**src/rtl/uart_rx_frontend.sv**
```systemverilog
// ============================================================================
//  Module   : uart_rx_frontend
//  Purpose  : Oversampling 8N1 UART receiver front end. It synchronises the
//             asynchronous rx line, detects the start edge, samples each bit
//             near its centre and emits one byte per good frame. Stop-bit
//             failures are reported as framing errors.
//  Ports    : clk        - system clock, rising edge
//             reset      - synchronous, active-high reset
//             rx         - asynchronous serial line, idles high
//             data_out   - last correctly received byte (holds between strobes)
//             valid      - one-cycle strobe when data_out is updated
//             frame_err  - one-cycle strobe when the stop bit is sampled low
//             busy       - high while a frame is in progress
//  Revision : 1.0 - initial release
// ============================================================================
`default_nettype none

module uart_rx_frontend #(
    parameter int CLKS_PER_BIT = 16,
    parameter int SYNC_STAGES  = 2
) (
    input  logic       clk,
    input  logic       reset,
    input  logic       rx,
    output logic [7:0] data_out,
    output logic       valid,
    output logic       frame_err,
    output logic       busy
);

    localparam int CW = $clog2(CLKS_PER_BIT);

    localparam logic [CW-1:0] c_half_m1 = CW'(CLKS_PER_BIT / 2 - 1);
    localparam logic [CW-1:0] c_half    = CW'(CLKS_PER_BIT / 2);
    localparam logic [CW-1:0] c_full_m1 = CW'(CLKS_PER_BIT - 1);

    typedef enum logic [2:0] {
        ST_IDLE  = 3'd0,
        ST_START = 3'd1,
        ST_DATA  = 3'd2,
        ST_STOP  = 3'd3,
        ST_BREAK = 3'd4
    } state_t;

    state_t                 r_state;
    logic [SYNC_STAGES-1:0] r_sync;
    logic [SYNC_STAGES:0]   r_live;
    logic                   r_rx_prev;
    logic [CW-1:0]          r_cnt;
    logic [2:0]             r_bit_idx;
    logic [7:0]             r_shreg;

    logic w_rx_s;
    logic w_fall;
    logic w_toggle;

    assign w_rx_s   = r_sync[SYNC_STAGES-1];
    // r_live fills with ones behind the synchroniser so that r_rx_prev is
    // known to hold a real line sample rather than its reset value. Without
    // it a line held low out of reset would look like a start edge.
    assign w_fall   = r_live[SYNC_STAGES] & r_rx_prev & ~w_rx_s;
    assign w_toggle = w_rx_s ^ r_rx_prev;

    always_ff @(posedge clk) begin
        if (reset) begin
            r_state   <= ST_IDLE;
            r_sync    <= '1;
            r_live    <= '0;
            r_rx_prev <= 1'b1;
            r_cnt     <= '0;
            r_bit_idx <= 3'd0;
            r_shreg   <= 8'h00;
            data_out  <= 8'h00;
            valid     <= 1'b0;
            frame_err <= 1'b0;
            busy      <= 1'b0;
        end else begin
            r_sync    <= {r_sync[SYNC_STAGES-2:0], rx};
            r_live    <= {r_live[SYNC_STAGES-1:0], 1'b1};
            r_rx_prev <= w_rx_s;
            valid     <= 1'b0;
            frame_err <= 1'b0;
            // Busy reflects the state of the previous cycle, so it is still
            // high while valid is asserted and drops on the following cycle.
            busy      <= (r_state != ST_IDLE);

            case (r_state)
                ST_IDLE: begin
                    if (w_fall) begin
                        r_state <= ST_START;
                        r_cnt   <= '0;
                    end
                end

                ST_START: begin
                    if (r_cnt == c_half_m1) begin
                        r_cnt <= '0;
                        if (!w_rx_s) begin
                            r_state   <= ST_DATA;
                            r_bit_idx <= 3'd0;
                        end else begin
                            r_state <= ST_IDLE;
                        end
                    end else begin
                        r_cnt <= r_cnt + 1'b1;
                    end
                end

                ST_DATA: begin
                    if (r_cnt == c_full_m1) begin
                        r_shreg[r_bit_idx] <= w_rx_s;
                        r_cnt              <= '0;
                        r_bit_idx          <= r_bit_idx + 1'b1;
                        if (r_bit_idx == 3'd7) begin
                            r_state <= ST_STOP;
                        end
                    end else if (w_toggle) begin
                        // Re-centre on every bit boundary. At the nominal rate
                        // this loads the value the counter would reach anyway;
                        // with a slow or fast sender it stops the sample point
                        // drifting out of the bit over the frame.
                        r_cnt <= c_half;
                    end else begin
                        r_cnt <= r_cnt + 1'b1;
                    end
                end

                ST_STOP: begin
                    if (r_cnt == c_full_m1) begin
                        r_cnt <= '0;
                        if (w_rx_s) begin
                            data_out <= r_shreg;
                            valid    <= 1'b1;
                            r_state  <= ST_IDLE;
                        end else begin
                            frame_err <= 1'b1;
                            r_state   <= ST_BREAK;
                        end
                    end else if (w_toggle) begin
                        r_cnt <= c_half;
                    end else begin
                        r_cnt <= r_cnt + 1'b1;
                    end
                end

                ST_BREAK: begin
                    // Only a return to idle-high re-arms edge detection, so a
                    // long low line produces a single framing error.
                    if (w_rx_s) begin
                        r_state <= ST_IDLE;
                    end
                end

                default: begin
                    r_state <= ST_IDLE;
                end
            endcase
        end
    end

endmodule

`default_nettype wire

```
**config.mk**
```make
export PLATFORM = asap7
export DESIGN_NAME = uart_rx_frontend
export DESIGN_NICKNAME = d
export VERILOG_FILES = /design/src/rtl/uart_rx_frontend.sv
export SDC_FILE = /design/constraint.sdc
export NUM_CORES = 1
export LEC_CHECK = 0
export BUFFER_PORTS_ARGS = -buffer_cell BUFx4_ASAP7_75t_R
export CORE_MARGIN = 1
export CORE_UTILIZATION = 30
export CORNER = WC
export CTS_CLUSTER_DIAMETER = 10
export DETAILED_ROUTE_END_ITERATION = 7
export GPL_TIMING_DRIVEN = 0
export PLACE_DENSITY = 0.51
export SKIP_LAST_GASP = 1
export SYNTH_ARGS = -nofsm -noshare
export SYNTH_HDL_FRONTEND = slang
export SYNTH_SLANG_ARGS = --single-unit
export TNS_END_PERCENT = 100
```
**constraint.sdc**
```tcl
# times in ps, capacitances in fF
create_clock -name clk -period 460 [get_ports clk]
set_input_delay 92 -clock clk [delete_from_list [all_inputs] [get_ports clk]]
set_output_delay 92 -clock clk [all_outputs]
set_load 2 [all_outputs]
```
### Word-level counts from Yosys, hierarchy flattened

Cells that the tools add are included.

* logic and storage cells: 72
* register bits after elaboration: 35
* output and inout port bits: 11
* input bits: 3

* order comparisons: 2
* reductions and logical operators: 12
* bitwise operators: 6
* eq/ne operators: 14
* $add $sub $neg: 2
* mux-type cells: 24

Operator list (count)
* two-way mux 3 bit: 10
* two-way mux 4 bit: 4
* one-hot mux 3 bit (5 select lines): 1
* inequality test 2 bit, second input constant: 7
* one-hot mux 4 bit (3 select lines): 1
* bitwise mux 8 bit: 1
* == test 3 x 2 -> 1 bit, second input constant: 2
* == test 3 bit, second input constant: 2
* one-hot mux 3 bit (2 select lines): 1
* AND reduction 6 bit: 1
* nonzero test 3 bit: 2
* adder 4 x 1 -> 4 bit, second input constant: 1
* == test 4 x 3 -> 1 bit, second input constant: 1
* == test 4 bit, second input constant: 1
* < comparator 3 x 4 -> 1 bit, second input constant: 1
* two-way mux 1 bit: 4
* AND reduction 2 bit: 2
* AND reduction 4 bit: 1
* adder 3 x 1 -> 3 bit, second input constant: 1
* demux 1 bit (select 3 bit): 1
* == test 3 x 1 -> 1 bit, second input constant: 1
* greater-or-equal comparator 3 x 1 -> 1 bit, second input constant: 1
* logical NOT 3 bit: 1
* NOT 1 bit: 3
* other kinds (8): 9

### Longest topological paths before layout

Gate-level depths: netlist of run 1.

* depth in word-level cells: 5
* depth in mapped cells: 7
* depth with buffers taken out: 5

### Worst setup path before layout of run 1

OpenSTA, ideal clock, no wires.

* kind: reg-to-reg
* start point: register r_cnt[0]
* end point: register r_shreg[6]
* buffers on the path: 1
* required time: 452.1 ps
* clock period less this slack: 443.4 ps
* slack: 16.6 ps
* stages on the path, launching flop included: 7
* setup time: 7.9 ps
* data arrival time: 435.5 ps
* path through: DFFHQNx1 -> OR4x2 -> OR3x2 -> OR2x2 -> OR4x1 -> OA211x2 -> BUFx6f

* cells in the longest elaborated chain, start to end: 2

Ends and longest elaborated chain
* start, declared: RTL line 49 `logic [CW-1:0] r_cnt;`
* start signal, assigned: RTL line 105 `r_cnt <= r_cnt + 1'b1;`
* start signal, assigned: RTL line 122 `r_cnt <= c_half;`
* start signal, assigned: RTL line 124 `r_cnt <= r_cnt + 1'b1;`
* == test 4 bit: RTL line 110 `if (r_cnt == c_full_m1) begin`
* AND reduction 2 bit (no source line)
* end signal, assigned by index: RTL line 111 `r_shreg[r_bit_idx] <= w_rx_s;`
* end, declared: RTL line 51 `logic [7:0] r_shreg;`

No other way between the ends.
A chain may end at the register's enable or synchronous reset.

### Worst setup path in the final report of run 1

* start point: register r_cnt[2]
* end point: register r_shreg[5]

Same word-level chain as after synthesis.

==> results.json, run 1 <==
{
  "ys.flop_type": "DFFHQNx1",
  "finalClockSkew_ps": 7.504,
  "drtAntennaViolNets": 0,
  "root_buffer": "BUFx2",
  "layout-drive-gt1-share_pct": 43.16,
  "cp.required_ps": 541,
  "netlist_area_sq_um": 26.24,
  "syn_nets": 212,
  "clock.fmax_ghz": 2.252,
  "min-delay-path-class": "in2reg",
  "syn_avg_cell_area_sq_um": 0.1256,
  "port_buffers": 12,
  "ir_drop_v": 0.001088,
  "synth_cells": 209,
  "holdBufCountCts": 0,
  "synth_top_area_share_pct": 38.89,
  "drv_cap": 0,
  "die_h_microns": 11.35,
  "design_area_sq_um": 30.60,
  "ys_seq_area_share_pct": 38.89,
  "cts.sink_count": 35,
  "die-area_sq_um": 128.9,
  "synth_common_cells": "35 x DFFHQNx1, 29 x INVx1, 20 x OA211x2",
  "clock_path_buffers": 2,
  "synth-async-reset-ratio_pct": 0,
  "fin_util_pct": 35.89,
  "start_util_pct": 30.78,
  "hpwl_microns": 299.1,
  "grt_pass1_vias": 1596,
  "start_kind": "register",
  "dr.pass1.iters": 2,
  "core_area_sq_um": 85.26,
  "die-width_microns": 11.35,
  "setup_viol": 0,
  "wl_microns": 425,
  "leakagePower_nw": 445.9,
  "yosysMostFrequentCell": "DFFHQNx1",
  "grt_pass1_wl_microns": 713,
  "hold_viol": 0,
  "finalNetCount": 236,
  "wl_per_cell_microns": 1.407,
  "globalRouteTotalUtil_pct": 4.400,
  "numCtsBuffers": 5,
  "antennaDiodeCount": 0,
  "num-fill-cells": 420,
  "vias_per_cell": 5.616,
  "outcome": "finished, final reports clean",
  "syn_to_final_growth_pct": 16.61,
  "routabilityCongestion": 0.5068,
  "cp_max_fo": 6,
  "rsz0062_at_grt": "no",
  "critPathArrivalTime_ps": 525,
  "powerDensity_nw_per_um2": 5234,
  "slew_headroom_pct": 69.56,
  "synth_area_leaders": "DFFHQNx1 39%, OA211x2 8.9%, NAND2x1 6.3%",
  "slew_violations": 0,
  "ioPinCount": 14,
  "ys_types": 29,
  "worstSetupPathType": "reg2reg",
  "h-tree-depth": 2,
  "synth-seq-cells": 35,
  "clkTransAtPathRegs_ps": 50,
  "setup_tns_ps": 0,
  "period_needed_ps": 444.0,
  "globalRouteOverflowTotal": 0,
  "cts_tree": "built",
  "worstMarginPinSlew_ps": 97.42,
  "vias": 1696,
  "worstSkewPairLatency_ps": 76,
  "ys_warn_count": 1,
  "endpoint_kind": "register",
  "grt_max_degree": 11,
  "placed_area_sq_um": 29.45,
  "drc": 0,
  "post-route-period-util_pct": 96.52,
  "row_count": 34,
  "synth_largest_area_cell": "DFFHQNx1",
  "drt_iter0_drc": 41
}
-- cells in the final DEF (no fill, tap or decap), types with 2 or more instances in the layout --
master | netlist | routed
BUFx2 | 19 | 30
OA21x2 | 6 | 6
AOI21x1 | 4 | 4
OR3x1 | 7 | 7
OA211x2 | 20 | 20
OR2x2 | 8 | 8
INVx1 | 29 | 29
OR4x1 | 3 | 3
AND4x1 | 4 | 4
BUFx4 | 0 | 12
BUFx4f | 3 | 3
AO21x1 | 5 | 5
BUFx6f | 4 | 5
OAI21x1 | 8 | 8
NOR3x1 | 2 | 2
NOR2x1 | 10 | 10
DFFHQNx1 | 35 | 35
XOR2x2 | 2 | 2
NAND2x1 | 19 | 19
AND3x1 | 5 | 5
AND2x2 | 6 | 6
OR4x2 | 2 | 2
-- final timing paths --
path                         start                       to  slack [ps]  depth (start not counted)
max          r_cnt[2]$_SDFFE_PP0P_  r_shreg[5]$_SDFFE_PP0P_          16                          6
min                          reset  r_shreg[7]$_SDFFE_PP0P_          57                          2
max reg2reg  r_cnt[2]$_SDFFE_PP0P_  r_shreg[5]$_SDFFE_PP0P_          16                          6
min reg2reg   r_sync[0]$_SDFF_PP1_     r_sync[1]$_SDFF_PP1_          67                          1
-- through the flow --
step / total power (W) / setup WS [ps] / hold slack, ps / instances
after detailed placement: 0.0001202 / -12.01 / 67.94 / 289
after global routing: 0.0001663 / 8.211 / 51.93 / 302
after global placement: 0.0001203 / -10.71 / 67.74 / 289
final: 0.0001602 / 16.02 / 56.51 / 302
after floorplan: 0.0001151 / 16.62 / 67.36 / 209
after CTS: 0.0001616 / 16.59 / 54.60 / 302
-- final cells by class --
class | count | area [sq um] | share of cell area [%]
multi-input cells | 118 | 12.36 | 40.40
flip-flops and latches | 35 | 10.21 | 33.35
plain buffers | 27 | 2.406 | 7.861
well taps | 68 | 1.983 | 6.479
repair buffers | 17 | 1.662 | 5.431
inverters | 29 | 1.268 | 4.145
clock buffers | 8 | 0.7144 | 2.334
-- cell families (layout without fill, tap and decap cells) --
kind of cell / count (synthesis) / count (layout) / share of synthesized area [%]
XOR/XNOR: 3 / 3 / 1.833
AND/OR/NAND/NOR: 69 / 69 / 25.11
flip-flops: 35 / 35 / 38.89
buffers and inverters: 56 / 81 / 14.00
AO/OA/AOI/OAI: 46 / 46 / 20.17
-- repair_timing --
item                       4_1_cts  5_1_grt
setup endpoints to repair       10        0
gates resized for setup          0        0
setup buffers                    5        0
-- per-layer routing --
metal / wire length [microns] / track usage, %
M2: 181 / 9.740
M3: 204 / 8.686
M4: 29 / 1.789
M5: 9 / 1.291
M6: 0 / 0
M7: 0 / 0
-- registers in the layout (all words and copies together) (netlist names) --
name	count
r_live	3
frame_err	1
busy	1
r_sync	2
r_state	3
r_bit_idx	3
r_cnt	4
r_shreg	8
data_out	8
r_rx_prev	1
valid	1
-- critical path, cell delays in order (launching register included) --
cell	delay [ps]
DFFHQNx1	93
OR4x2	94
OR3x2	66
OR2x2	49
OR4x1	61
OA211x2	57
BUFx6f	27
-- power breakdown --
| part | internal [W] | leakage [nW] | total (W) | switching [W] |
|---|---|---|---|---|
| sequential | 0.0000767 | 92.3 | 0.0000788 | 0.00000205 |
| combinational | 0.0000180 | 343 | 0.0000393 | 0.0000210 |
| clock | 0.0000191 | 10.8 | 0.0000420 | 0.0000229 |
Power figures use the tool's default switching activity.
==> run 2: changes to the inputs <==
--- a/config.mk
+++ b/config.mk
@@ -5,12 +5,14 @@
 export SDC_FILE = /design/constraint.sdc
 export NUM_CORES = 1
 export LEC_CHECK = 0
+export ABC_AREA = 1
 export BUFFER_PORTS_ARGS = -buffer_cell BUFx4_ASAP7_75t_R
 export CORE_MARGIN = 1
 export CORE_UTILIZATION = 30
 export CORNER = WC
 export CTS_CLUSTER_DIAMETER = 10
 export DETAILED_ROUTE_END_ITERATION = 7
+export GPL_ROUTABILITY_DRIVEN = 0
 export GPL_TIMING_DRIVEN = 0
 export PLACE_DENSITY = 0.51
 export SKIP_LAST_GASP = 1
==> constraint.sdc (replaced) <==
# times in ps, capacitances in fF
create_clock -name clk -period 470 [get_ports clk]
set_input_delay 94 -clock clk [delete_from_list [all_inputs] [get_ports clk]]
set_output_delay 94 -clock clk [all_outputs]
set_load 2 [all_outputs]
==> run 2 against run 1 <==
Compared with the run above: via count fell by 8.3%; sequential power barely moved; first-iteration DRC count is 61% lower; maximum frequency is 13% higher; critical path depth grew 1; clock skew is 0.11 ps higher; clock power fell by 8.3%; global-route usage decreased by 0.35 points; critical path type unchanged; largest cell class unchanged; largest power group unchanged.
==> results.json, run 2 <==
{
  "outcome": "finished, final reports clean",
  "start_kind": "register",
  "hold_viol": 0,
  "numCtsBuffers": 5,
  "hpwl_microns": 298.3,
  "clock.fmax_ghz": 2.548,
  "worstMarginPinSlew_ps": 122.7,
  "syn_nets": 208,
  "antennaDiodeCount": 0,
  "post_cts_resized": 0,
  "netlist_area_sq_um": 26.04,
  "grt_pass1_wl_microns": 658,
  "mostFrequentLayoutCell": "DFFHQNx1",
  "min-delay-path-class": "in2reg",
  "cp_max_fo": 5,
  "finalNetCount": 227,
  "drv_cap": 0,
  "wl_microns": 384,
  "crit_path_top_delay_cell": "DFFHQNx1",
  "cp.required_ps": 531,
  "port_buffers": 12,
  "dr.pass1.iters": 3,
  "die-width_microns": 11.32,
  "worstSetupPathType": "reg2reg",
  "ys_warn_count": 1,
  "synth_top_area_share_pct": 39.19,
  "critPathArrivalTime_ps": 453,
  "vias": 1555,
  "ys_seq_area_share_pct": 39.19,
  "synth_cells": 205,
  "root_buffer": "BUFx2",
  "setup_tns_ps": 0,
  "crit_chain": "INVx1 -> NOR3x1 -> NAND2x1 -> NAND2x1 -> NOR2x1 -> AOI21x1 -> AOI21x1",
  "clock_path_buffers": 2,
  "synth-async-reset-ratio_pct": 0,
  "ir_drop_v": 0.001536,
  "die-area_sq_um": 128.1,
  "reg_top3": "data_out x8, r_shreg x8, r_cnt x4",
  "num-fill-cells": 403,
  "fin_util_pct": 35.09,
  "start_util_pct": 30.54,
  "slew_violations": 0,
  "cts_tree": "built",
  "holdBufCountCts": 0,
  "ff_latch_area_sq_um": 10.21,
  "wl_per_cell_microns": 1.311,
  "row_count": 34,
  "globalRouteTotalUtil_pct": 4.047,
  "h-tree-depth": 2,
  "ioPinCount": 14,
  "period_needed_ps": 392.5,
  "slowest_delay_ps": 131,
  "powerDensity_nw_per_um2": 5434,
  "synth_common_cells": "35 x DFFHQNx1, 31 x INVx1, 26 x AOI21x1",
  "die_h_microns": 11.32,
  "core_area_sq_um": 85.26,
  "globalRouteOverflowTotal": 0,
  "endpoint_kind": "register",
  "leakagePower_nw": 382.5,
  "ys.flop_type": "DFFHQNx1",
  "drc": 0,
  "ys_types": 25,
  "rsz0062_at_grt": "no",
  "yosysMostFrequentCell": "DFFHQNx1",
  "clkTransAtPathRegs_ps": 48,
  "vias_per_cell": 5.307,
  "drt_iter0_drc": 16,
  "worstSkewPairLatency_ps": 78,
  "slew_headroom_pct": 61.66,
  "grt_max_degree": 11,
  "finalClockSkew_ps": 7.615,
  "post-route-period-util_pct": 83.51,
  "hold_slack_ps": 54.48,
  "layout-drive-gt1-share_pct": 24.89,
  "syn_avg_cell_area_sq_um": 0.1270,
  "syn_to_final_growth_pct": 14.89,
  "finalPower_w": 0.0001626,
  "synth-seq-cells": 35,
  "final_cell_mix": "35 x DFFHQNx1, 31 x INVx1, 26 x AOI21x1, 20 x AO21x1, 16 x NAND2x1",
  "postCtsSetupRepairBufs": 0,
  "cts.sink_count": 35,
  "drtAntennaViolNets": 0,
  "synth_largest_area_cell": "DFFHQNx1",
  "setup_viol": 0,
  "grt_pass1_vias": 1481,
  "multiInputGateArea_sq_um": 13.28,
  "synth_area_leaders": "DFFHQNx1 39%, AOI21x1 12%, AO21x1 6.7%"
}
[run 2: cell types whose count changed after synthesis, moves of 5 or more]
cell / previous run / this run
INVx2: 0 / 5
AO21x1: 5 / 20
NAND3x1: 0 / 5
OA211x2: 20 / 0
AOI21x1: 4 / 26
NAND2x2: 0 / 6
BUFx2: 19 / 3
OR2x2: 8 / 1
[run 2: worst paths after layout]
path / startpoint / to / slack (ps) / depth (start not counted)
max: r_state[2]$_SDFFE_PP0P_ / r_state[2]$_SDFFE_PP0P_ / 77 / 7
min: reset / r_live[0]$_DFF_P_ / 54 / 2
max reg2reg: r_state[2]$_SDFFE_PP0P_ / r_state[2]$_SDFFE_PP0P_ / 77 / 7
min reg2reg: r_sync[0]$_SDFF_PP1_ / r_sync[1]$_SDFF_PP1_ / 71 / 1
[run 2: final cells by class]
type / count / area share (%)
sequential: 35 / 34.11
clock buffer: 8 / 2.242
timing repair buffer: 12 / 4.094
inverter: 39 / 6.238
tap: 68 / 6.628
multi-input combinational: 124 / 44.40
buffer: 7 / 2.290
[run 2: cell families (layout without fill, tap and decap cells)]
kind of cell	after synthesis	count (layout)	synth area share [%]
compound gates	58	58	23.96
simple gates	64	64	25.81
buf+inv	46	66	9.798
xor+xnor	2	2	1.232
flops	35	35	39.19
[run 2: worst max-delay path: cells and delay by family, from the launching register on]
family | cells | cell delay [ps]
simple gates | 4 | 133
compound gates | 2 | 46
buf+inv | 1 | 65
flops | 1 | 131
[run 2: metal layers]
metal	share of wire, %	wire [microns]	global-route usage, %
M2	46	177	9.599
M5	3.4	13	1.699
M6	0	0	0
M7	0	0	0
M3	45	173	7.316
M4	4.9	19	1.317
[run 2: power breakdown]
group	total [W]	switching [W]	internal [W]
Combinational	0.0000452	0.0000292	0.0000158
Sequential	0.0000789	0.00000456	0.0000742
Clock	0.0000385	0.0000224	0.0000161
[run 2: per-stage QoR]
stage / area, sq um / setup slack (ps) / cells
6_report: 29.92 / 77.50 / 293
5_1_grt: 29.92 / 56.94 / 293
4_1_cts: 29.92 / 77.12 / 293
3_5_place_dp: 29.25 / 79.24 / 285
3_3_place_gp: 29.25 / 79.19 / 285
2_1_floorplan: 26.04 / 104.0 / 205
